--- src/rtl/if_stage_pkg.sv ---
// rtl/if_stage_pkg.sv - shared pipeline types and constants for the fetch stage
package if_stage_pkg;

  typedef enum logic {
    IDLE  = 1'b0,
    FETCH = 1'b1
  } fetch_state_t;

  localparam logic [31:0] NOP       = 32'h0000_0000;
  localparam logic [31:0] RESET_PC  = 32'h0000_0000;
  localparam logic [15:0] STALL_MAX = 16'hFFFF;

  // Word offset scaled to bytes; wraps modulo 2^32.
  function automatic logic [31:0] branch_target(input logic [31:0] pc_plus4,
                                                input logic [31:0] offset);
    return pc_plus4 + (offset << 2);
  endfunction

endpackage

--- src/rtl/if_stage_if.sv ---
// rtl/if_stage_if.sv - instruction memory request/response bus
interface if_stage_if;

  logic        imem_req;
  logic [31:0] imem_addr;
  logic        imem_ack;
  logic [31:0] imem_rdata;

  modport master (
    output imem_req,
    output imem_addr,
    input  imem_ack,
    input  imem_rdata
  );

  modport slave (
    input  imem_req,
    input  imem_addr,
    output imem_ack,
    output imem_rdata
  );

endinterface

--- src/rtl/if_id_reg.sv ---
// rtl/if_id_reg.sv - IF/ID pipeline register with flush, hold and load controls
module if_id_reg
  import if_stage_pkg::*;
(
  input  logic        clk,
  input  logic        rst,
  input  logic        load,
  input  logic        flush,
  input  logic        hold,
  input  logic [31:0] inst_in,
  input  logic [31:0] pc_plus4_in,
  output logic [31:0] inst,
  output logic [31:0] pc_plus4,
  output logic        valid
);

  // Flush beats hold beats load; an unloaded, unheld cycle inserts a bubble that keeps PC+4.
  always_ff @(posedge clk or posedge rst) begin
    if (rst) begin
      inst     <= NOP;
      pc_plus4 <= RESET_PC;
      valid    <= 1'b0;
    end else if (flush) begin
      inst  <= NOP;
      valid <= 1'b0;
    end else if (!hold) begin
      if (load) begin
        inst     <= inst_in;
        pc_plus4 <= pc_plus4_in;
        valid    <= 1'b1;
      end else begin
        inst  <= NOP;
        valid <= 1'b0;
      end
    end
  end

endmodule

--- src/rtl/if_stage.sv ---
// rtl/if_stage.sv - instruction fetch stage: PC, fetch FSM, IF/ID register, stall counter
module if_stage
  import if_stage_pkg::*;
(
  input  logic              clk,
  input  logic              rst,
  input  logic              holdPC,
  input  logic              IF_ID_Flush,
  input  logic              isBranch,
  input  logic [31:0]       PC_offset,
  input  logic [31:0]       PC_plus4_ID_EX,
  if_stage_if.master        imem,
  output logic [31:0]       inst_IF_ID,
  output logic [31:0]       PC_plus4_IF_ID,
  output logic              valid_IF_ID,
  output logic [15:0]       stall_cycles
);

  fetch_state_t state;
  fetch_state_t state_next;
  logic [31:0]  pc;
  logic [31:0]  pc_next_seq;
  logic         req;
  logic         fetch_ok;

  assign pc_next_seq     = pc + 32'd4;
  assign fetch_ok        = req & imem.imem_ack;
  assign imem.imem_req   = req;
  assign imem.imem_addr  = pc;

  // FSM state register.
  always_ff @(posedge clk or posedge rst) begin
    if (rst) state <= IDLE;
    else     state <= state_next;
  end

  // IDLE lasts one cycle; FETCH requests only when no hazard control is active.
  always_comb begin
    state_next = state;
    req        = 1'b0;
    case (state)
      IDLE:    state_next = FETCH;
      FETCH:   req = !holdPC && !isBranch && !IF_ID_Flush;
      default: state_next = IDLE;
    endcase
  end

  // PC update: branch, then replay of a flushed IF/ID instruction, then hold, then sequential fetch.
  always_ff @(posedge clk or posedge rst) begin
    if (rst) begin
      pc <= RESET_PC;
    end else if (isBranch) begin
      pc <= branch_target(PC_plus4_ID_EX, PC_offset);
    end else if (IF_ID_Flush) begin
      if (valid_IF_ID) pc <= PC_plus4_IF_ID - 32'd4;
    end else if (fetch_ok) begin
      pc <= pc_next_seq;
    end
  end

  // Count hazard stall cycles, saturating at the top of the range.
  always_ff @(posedge clk or posedge rst) begin
    if (rst) begin
      stall_cycles <= 16'h0;
    end else if (holdPC && !isBranch && stall_cycles != STALL_MAX) begin
      stall_cycles <= stall_cycles + 16'd1;
    end
  end

  if_id_reg u_if_id (
    .clk         (clk),
    .rst         (rst),
    .load        (fetch_ok),
    .flush       (isBranch | IF_ID_Flush),
    .hold        (holdPC),
    .inst_in     (imem.imem_rdata),
    .pc_plus4_in (pc_next_seq),
    .inst        (inst_IF_ID),
    .pc_plus4    (PC_plus4_IF_ID),
    .valid       (valid_IF_ID)
  );

endmodule

--- src/flat_wrapper.sv ---
// flat-port wrapper written by rule: the top's interface ports become plain ports
module if_stage_flat import if_stage_pkg::*;
  (clk, rst, holdPC, IF_ID_Flush, isBranch, PC_offset, PC_plus4_ID_EX, inst_IF_ID, PC_plus4_IF_ID, valid_IF_ID, stall_cycles, imem_imem_req, imem_imem_addr, imem_imem_ack, imem_imem_rdata);
  if_stage_if imem_i ();
  input  logic clk;
  input  logic rst;
  input  logic holdPC;
  input  logic IF_ID_Flush;
  input  logic isBranch;
  input  logic [31:0] PC_offset;
  input  logic [31:0] PC_plus4_ID_EX;
  output logic [31:0] inst_IF_ID;
  output logic [31:0] PC_plus4_IF_ID;
  output logic valid_IF_ID;
  output logic [15:0] stall_cycles;
  output wire logic [$bits(imem_i.imem_req)-1:0] imem_imem_req;
  output wire logic [$bits(imem_i.imem_addr)-1:0] imem_imem_addr;
  input wire logic [$bits(imem_i.imem_ack)-1:0] imem_imem_ack;
  input wire logic [$bits(imem_i.imem_rdata)-1:0] imem_imem_rdata;
  assign imem_imem_req = imem_i.imem_req;
  assign imem_imem_addr = imem_i.imem_addr;
  assign imem_i.imem_ack = imem_imem_ack;
  assign imem_i.imem_rdata = imem_imem_rdata;
  if_stage u_core (.clk(clk), .rst(rst), .holdPC(holdPC), .IF_ID_Flush(IF_ID_Flush), .isBranch(isBranch), .PC_offset(PC_offset), .PC_plus4_ID_EX(PC_plus4_ID_EX), .imem(imem_i), .inst_IF_ID(inst_IF_ID), .PC_plus4_IF_ID(PC_plus4_IF_ID), .valid_IF_ID(valid_IF_ID), .stall_cycles(stall_cycles));
endmodule
--- config.mk ---
export PLATFORM = ihp-sg13g2
export DESIGN_NAME = if_stage_flat
export DESIGN_NICKNAME = d
export VERILOG_FILES = /design/src/rtl/if_stage_pkg.sv /design/src/rtl/if_stage_if.sv /design/src/rtl/if_id_reg.sv /design/src/rtl/if_stage.sv /design/src/flat_wrapper.sv
export SDC_FILE = /design/constraint.sdc
export NUM_CORES = 1
export LEC_CHECK = 0
export BUFFER_PORTS_ARGS = -buffer_cell sg13g2_buf_2
export CORE_MARGIN = 20
export CORE_UTILIZATION = 55
export DETAILED_ROUTE_END_ITERATION = 16
export HOLD_SLACK_MARGIN = 0.1
export MAX_ROUTING_LAYER = Metal4
export PLACE_DENSITY = 0.87
export SYNTH_ARGS = -nofsm -noshare
export SYNTH_HDL_FRONTEND = slang
export SYNTH_SLANG_ARGS = --single-unit
--- constraint.sdc ---
create_clock -name clk -period 3.02 [get_ports clk]
set_input_delay 0.453 -clock clk [delete_from_list [all_inputs] [get_ports clk]]
set_output_delay 0.453 -clock clk [all_outputs]
set_load 0.02 [all_outputs]
==> out/metrics.yaml, run 1 <==
synth.distinct_cells: 40
cts_resized: 0
netlist_instances: 956
place_hpwl_um: 25500
final-setup-viol-count: 0
clockBufferDepth: 3
final_hold_viol_count: 0
slowest_delay_ns: 0.35
drive_gt1_frac: 0.229
die_area_mm2: 0.0398
synth_seq_area_share: 0.400
track_usage: 0.154
yosysTopAreaCell: "dfrbpq_1"
drv_fanout: 1
port_buffers: 213
critPathCaptureType: "register"
seq_power_share: 0.440
grt_pass1_wl_um: 50900
cts_setup_buffers: 0
drt-vias-per-instance: 6.29
area_growth_syn_to_layout_pct: 23.6
power.density_mw_per_mm2: 336
synth_commonest_cells: "114 x dfrbpq_1, 104 x o21ai_1, 88 x nand2_1"
power.internal_w: 0.00438
finalCritPeriodShare: 0.848
reg2reg_slack_ns: 0.46
tightest_slew_ns: 0.403
outcome: "complete, but fails checks"
required_ns: 3.27
fin_util: 0.702
route.detailed.drc: 0
path_cells: "or4_1 -> or4_1 -> nor4_2 -> nand4_1 -> nand3b_1 -> nor3_2 -> nand2b_2 -> nor2_2 -> xnor2_1 -> nand2_1 -> a21o_1 -> a21o_1"
route.vias.total: 7718
clockRootBuffer: "buf_8"
grt.overflow.total: 0
max_freq_mhz: 390
fp.dieW_um: 199
setup.worst_path.end: "u_core.imem.imem_addr[31]"
synthTopCellsByArea: "dfrbpq_1 40%, xnor2_1 8.4%, o21ai_1 6.7%"
setup_tns_ns: 0
synth.most_common_cell: "dfrbpq_1"
syn-cell-area_mm2: 0.0140
drtAntennaViolNets: 0
cts_hold_buf: 0
n_fill_cell: 1111
nets: 1317
drv_slew: 0
maxCapViolCount: 0
ir_drop_mv: 5.66
switching_power_w: 0.00143
cts.sinks: 114
grt_max_degree: 17
violations: "max-fanout violations"
antenna_found_initial: 0
regArea_mm2: 0.00558
cts_buffers: 49
synth_top_cell_area_share: 0.400
hp-class: "input pin to register"
total_power_w: 0.00581
p_leak_nw: 597
r2r_end: "u_core.imem.imem_addr[31]"
ys_ff_latch: 114
path_max_fanout: 8
slowest_stage: "nand3b_1"
nWellTaps: 0
die_height_um: 199
period_minus_slack_ns: 2.56
r2r_start: "u_core.u_if_id.pc_plus4[2]"
power_frac_comb: 0.180
rsz0062_at_grt: "no"
drtPass1Iterations: 5
crit_cells: 12
place.gp.congestion: 0.714
first_global_vias: 7691
path_clk_slew_ns: 0.02
swShare: 0.247
routedWlPerCell_um: 27.1
start_util: 0.568
top_level_ports: 216
core.rowCount: 41
r2r_cells: 12
drt_wl_total_um: 33300
path_class: "register to register"
synth_area_per_cell_um2: 14.6
startpoint: "u_core.u_if_id.pc_plus4[2]"
synth_warnings: 1
path_buf_inv: 0
relSlewSlack: 0.839
diodes: 0
clk_latency_ns: 0.36
drtIter0Drc: 454
multi_input_area_mm2: 0.00728
start_kind: "register"
worstPathArrival_ns: 2.81
ys.flop_type: "dfrbpq_1"
pwr-share-clk: 0.381
critical-path-top-delay-family: "simple AND/OR/NAND/NOR gates"
cts_tree: "built"
skew_ns: 0.00893
h-tree-depth: 5
syn-num-nets: 1058
fp.coreArea_mm2: 0.0246
-- layer usage --
metal	up-vias	routed length, um	global-route usage
Metal3	258	15400	0.179
Metal2	3558	16200	0.272
Metal5	-	0	-
Metal4	0	1700	0.00203
Metal1	3902	-	-
-- sequential cells by signal, summed over array words and instances, names as in the netlist --
| register | count |
|---|---|
| u_core.imem.imem_addr | 32 |
| u_core.u_if_id.inst | 32 |
| u_core.u_if_id.pc_plus4 | 32 |
| u_core.stall_cycles | 16 |
| u_core.state | 1 |
| u_core.u_if_id.valid | 1 |
-- cell usage in the layout, fill, tap and decap left out, types with 33 or more instances in the layout --
cell type	netlist	layout
a22oi_1	55	55
nor2_1	61	61
inv_1	71	85
xnor2_1	81	81
buf_2	4	214
a21oi_1	51	51
nand3_1	33	33
o21ai_1	104	104
buf_1	55	67
buf_8	4	33
nand2_1	88	88
xor2_1	33	33
dfrbpq_1	114	114
-- cell families after synthesis --
family / after synthesis / synth area share
and+or+nand+nor: 319 / 0.205
AOI/OAI and AO/OA: 253 / 0.185
buffers and inverters: 146 / 0.0792
xor gates and xnor gates: 114 / 0.118
DFF: 114 / 0.400
muxes: 9 / 0.0117
other: 1 / 0.000519
-- cell type report --
cell class / instances / share of cell area
multi-input combinational: 695 / 0.421
sequential: 114 / 0.323
timing repair buffer: 281 / 0.140
clock buffer: 49 / 0.0870
inverter: 73 / 0.0232
clock inverter: 14 / 0.00441
tie: 1 / 0.000420
-- worst min path at each step --
stage	startpoint	endpoint	slack, ns	depth (start not counted)
after detailed placement	u_core.stall_cycles[13]	u_core.stall_cycles[13]	0.29	1
after floorplan	u_core.imem.imem_addr[0]	u_core.u_if_id.pc_plus4[0]	0.31	1
after global routing	imem_imem_rdata[22]	u_core.u_if_id.inst[22]	0.26	3
after CTS	PC_plus4_ID_EX[1]	u_core.imem.imem_addr[1]	0.27	2
final	PC_plus4_ID_EX[0]	u_core.imem.imem_addr[0]	0.29	2
after global placement	u_core.stall_cycles[6]	u_core.stall_cycles[6]	0.28	1
-- power groups by stage --
stage / clock [W] / sequential [W] / combinational (W)
6_report: 0.00221 / 0.00256 / 0.00104
5_1_grt: 0.00231 / 0.00258 / 0.00115
4_1_cts: 0.00222 / 0.00256 / 0.00105
3_5_place_dp: 0 / 0.00257 / 0.00104
3_3_place_gp: 0 / 0.00255 / 0.00102
2_1_floorplan: 0 / 0.00266 / 0.000559
-- per-stage QoR --
stage / hold slack, ns / setup WS (ns) / std cells / instance area [um2]
final: 0.290 / 0.458 / 1227 / 17300
after floorplan: 0.307 / 0.404 / 956 / 14000
after CTS: 0.268 / 0.499 / 1227 / 17300
after detailed placement: 0.286 / 0.476 / 1164 / 15700
after global routing: 0.263 / 0.310 / 1227 / 17300
after global placement: 0.280 / 0.541 / 1164 / 15700
Power figures use the tool's default switching activity.
==> run 2, diff against run 1 <==
--- a/config.mk
+++ b/config.mk
@@ -5,13 +5,14 @@
 export SDC_FILE = /design/constraint.sdc
 export NUM_CORES = 1
 export LEC_CHECK = 0
+export ABC_AREA = 1
 export BUFFER_PORTS_ARGS = -buffer_cell sg13g2_buf_2
 export CORE_MARGIN = 20
-export CORE_UTILIZATION = 55
+export CORE_UTILIZATION = 49
 export DETAILED_ROUTE_END_ITERATION = 16
 export HOLD_SLACK_MARGIN = 0.1
 export MAX_ROUTING_LAYER = Metal4
-export PLACE_DENSITY = 0.87
+export PLACE_DENSITY = 0.84
 export SYNTH_ARGS = -nofsm -noshare
 export SYNTH_HDL_FRONTEND = slang
 export SYNTH_SLANG_ARGS = --single-unit
==> constraint.sdc (replaced) <==
create_clock -name clk -period 2.35 [get_ports clk]
set_input_delay 0.3525 -clock clk [delete_from_list [all_inputs] [get_ports clk]]
set_output_delay 0.3525 -clock clk [all_outputs]
set_load 0.02 [all_outputs]
==> run 2 against run 1 <==
  * The flow finishes with violations (max-fanout violations, negative setup slack)
  * Non-clock buffer count grew 127
  * Clock power increased by 29%
  * Global-route usage is 0.33 points lower
  * Sequential power up 27%
  * Synthesized area fell by 10%
  * Utilization barely moved
  * Sequential cell count did not move
  * Design area rose by 0.29%
  * Combinational power is 37% higher
  * Setup slack got worse by 0.78 ns
  * Register-to-register slack worse by 0.78 ns
  * Routed wire length down 0.20%
  * Largest cell class unchanged
==> out/metrics.yaml, run 2 <==
routedWlPerCell_um: 24.9  # -8.3%
synth.most_common_cell: "inv_1"
route.metal4.wl_um: 1680  # -1.4%
path_clk_slew_ns: 0.02  # about the same
grt.overflow.total: 0  # unchanged
path_max_fanout: 2  # -6
drtIter0Drc: 409  # -9.9%
core.rowCount: 41  # unchanged
worstPathArrival_ns: 2.90  # +0.09 ns
first_global_vias: 7275  # -5.4%
metal2Wirelength_um: 16800  # +3.9%
max_freq_mhz: 375  # -4.0%
finalNonFillerCells: 1335  # +8.8%
fp.dieW_um: 200  # +0.27%
required_ns: 2.58  # -0.69 ns
slowest_stage: "dfrbpq_2"
synth_seq_area_share: 0.445  # +0.0459
syn-cell-area_mm2: 0.0125  # -10%
cts_hold_buf: 0  # unchanged
ys_ff_latch: 114  # unchanged
layout_common_cells: "223 x buf_2, 185 x buf_1, 151 x inv_1"
place_hpwl_um: 24700  # -3.4%
synth.distinct_cells: 29  # -28%
dp_cells: 1232  # +5.8%
worst_slack_ns: -0.320  # -0.778 ns
slowest_delay_ns: 0.19  # -0.16 ns
final-setup-viol-count: 13  # +13
cts.sinks: 114  # unchanged
wl_metal3_um: 14700  # -4.4%
drtPass1Iterations: 4  # -1
finalCritPeriodShare: 1.14  # +0.288
die_area_mm2: 0.0400  # +0.54%
hp-class: "input pin to register"
yosysTopAreaCell: "dfrbpq_1"
clk_latency_ns: 0.37  # about the same
synth_warnings: 1  # unchanged
route.vias.total: 7394  # -4.2%
start_util: 0.508  # -0.0600
ys.flop_type: "dfrbpq_1"
route.detailed.drc: 0  # unchanged
hold_start: "imem_imem_rdata[3]"
r2r_start: "u_core.imem.imem_addr[3]"
clockBufferDepth: 3  # unchanged
grt_max_degree: 17  # unchanged
drv_fanout: 1  # unchanged
h-tree-depth: 5  # unchanged
cts_buffers: 49  # unchanged
drtAntennaViolNets: 0  # unchanged
synth_area_per_cell_um2: 14.0  # -4.2%
ir_drop_mv: 9.29  # +64%
p_leak_nw: 596  # -0.17%
drv_slew: 0  # unchanged
grt_pass1_wl_um: 49800  # -2.1%
synthTopCellsByArea: "dfrbpq_1 45%, nand2_1 7.9%, inv_1 6.1%"
clockRootBuffer: "buf_8"
place.gp.congestion: 0.682  # -4.4%
relSlewSlack: 0.860  # +0.0208
area_growth_syn_to_layout_pct: 38.2
drive_gt1_frac: 0.263  # +0.0339
tightest_slew_ns: 0.351  # -0.0521 ns
violations: "max-fanout violations, negative setup slack"
layout_commonest_cell: "buf_2"
synth_top_cell_area_share: 0.445  # +0.0459
maxCapViolCount: 0  # unchanged
nets: 1425  # +8.2%
fp.coreArea_mm2: 0.0247  # +0.30%
drt-vias-per-instance: 5.54  # -12%
outcome: "complete, but fails checks"
startpoint: "u_core.imem.imem_addr[3]"
critPathCaptureType: "register"
netlist_instances: 895  # -6.4%
track_usage: 0.150  # -0.00332
rsz0062_at_grt: "yes"
die_height_um: 200  # +0.27%
nWellTaps: 0  # unchanged
skew_ns: 0.0120  # +0.00305 ns
antenna_found_initial: 0  # unchanged
path_class: "register to register"
crit_path_frequent_cell: "nand2_2"
top_level_ports: 216  # unchanged
diodes: 0  # unchanged
start_kind: "register"
final_hold_viol_count: 0  # unchanged
fin_util: 0.702  # about the same
whs_ns: 0.159  # -0.132 ns
power.density_mw_per_mm2: 433  # +29%
period_minus_slack_ns: 2.67  # +0.108 ns
syn-num-nets: 997  # -5.8%
cts_tree: "built"
port_buffers: 213  # unchanged
synth_commonest_cells: "140 x inv_1, 136 x nand2_1, 114 x dfrbpq_1"
drt_wl_total_um: 33200  # -0.20%
run 2: cell count changes in the layout (fill, tap and decap cells not counted), sizes merged, moves of 26 or more:
cell	change
a22oi	-26
o21ai	-32
xnor2	-31
nand2	+72
inv	+68
nor2	+46
buf	+127
run 2: where the power goes:
group	internal (W)	switching, W
combinational	0.000601	0.000820
clock	0.00203	0.000823
sequential	0.00304	0.000197
total	0.00567	0.00184
run 2: logic make-up after synthesis:
logic type | share of synthesized area
buf+inv | 0.0794
mux | 0.0217
simple gates | 0.227
compound gates | 0.147
xor+xnor | 0.0787
other cells | 0.000579
flops | 0.445
run 2: layout make-up:
class	instances	area, um2
sequential	114	5590
timing repair buffer	408	3370
clock buffer	49	1500
clock inverter	14	76.2
inverter	141	775
multi-input combinational	608	6010
fill	1167	7360
tie	1	7.26
run 2: what timing repair did:
action,4_1_cts,5_1_grt
setup buffers,50,14
pin swaps,16,33
gates resized for setup,3,18
setup endpoints to repair,9,31
run 2: worst paths after layout:
kind | cells past startpoint | slack [ns] | to
setup reg to reg | 30 | -0.32 | u_core.imem.imem_addr[31]
max in group asynchronous | 5 | 1.41 | u_core.u_if_id.pc_plus4[5]
hold / removal | 3 | 0.16 | u_core.u_if_id.inst[3]
setup / recovery | 30 | -0.32 | u_core.imem.imem_addr[31]
hold reg to reg | 2 | 0.29 | u_core.u_if_id.inst[29]
min in group asynchronous | 2 | 0.27 | u_core.u_if_id.inst[24]
run 2: metal layers:
layer   vias up  part of all wire  GRT usage
Metal3      251              0.44      0.170
Metal5        -                 0          -
Metal4        0             0.050    0.00537
Metal2     3311              0.51      0.270
Metal1     3832                 -          -
run 2: per-stage QoR:
stage	total power [W]	setup slack (ns)	area [um2]	TNS [ns]
after floorplan	0.00401	-0.248	12600	-0.914
after global placement	0.00457	-0.306	15400	-1.73
after detailed placement	0.00462	-0.424	15400	-2.65
after CTS	0.00751	-0.263	17300	-2.07
after global routing	0.00779	-0.570	17300	-5.45
final	0.00751	-0.320	17300	-2.07
run 2: worst max-delay path, delay by kind of cell (launching register included):
| kind | cells | cell delay (ns) |
|---|---|---|
| compound gates | 2 | 0.27 |
| flops | 1 | 0.19 |
| simple gates | 27 | 1.95 |
| xor+xnor | 1 | 0.10 |
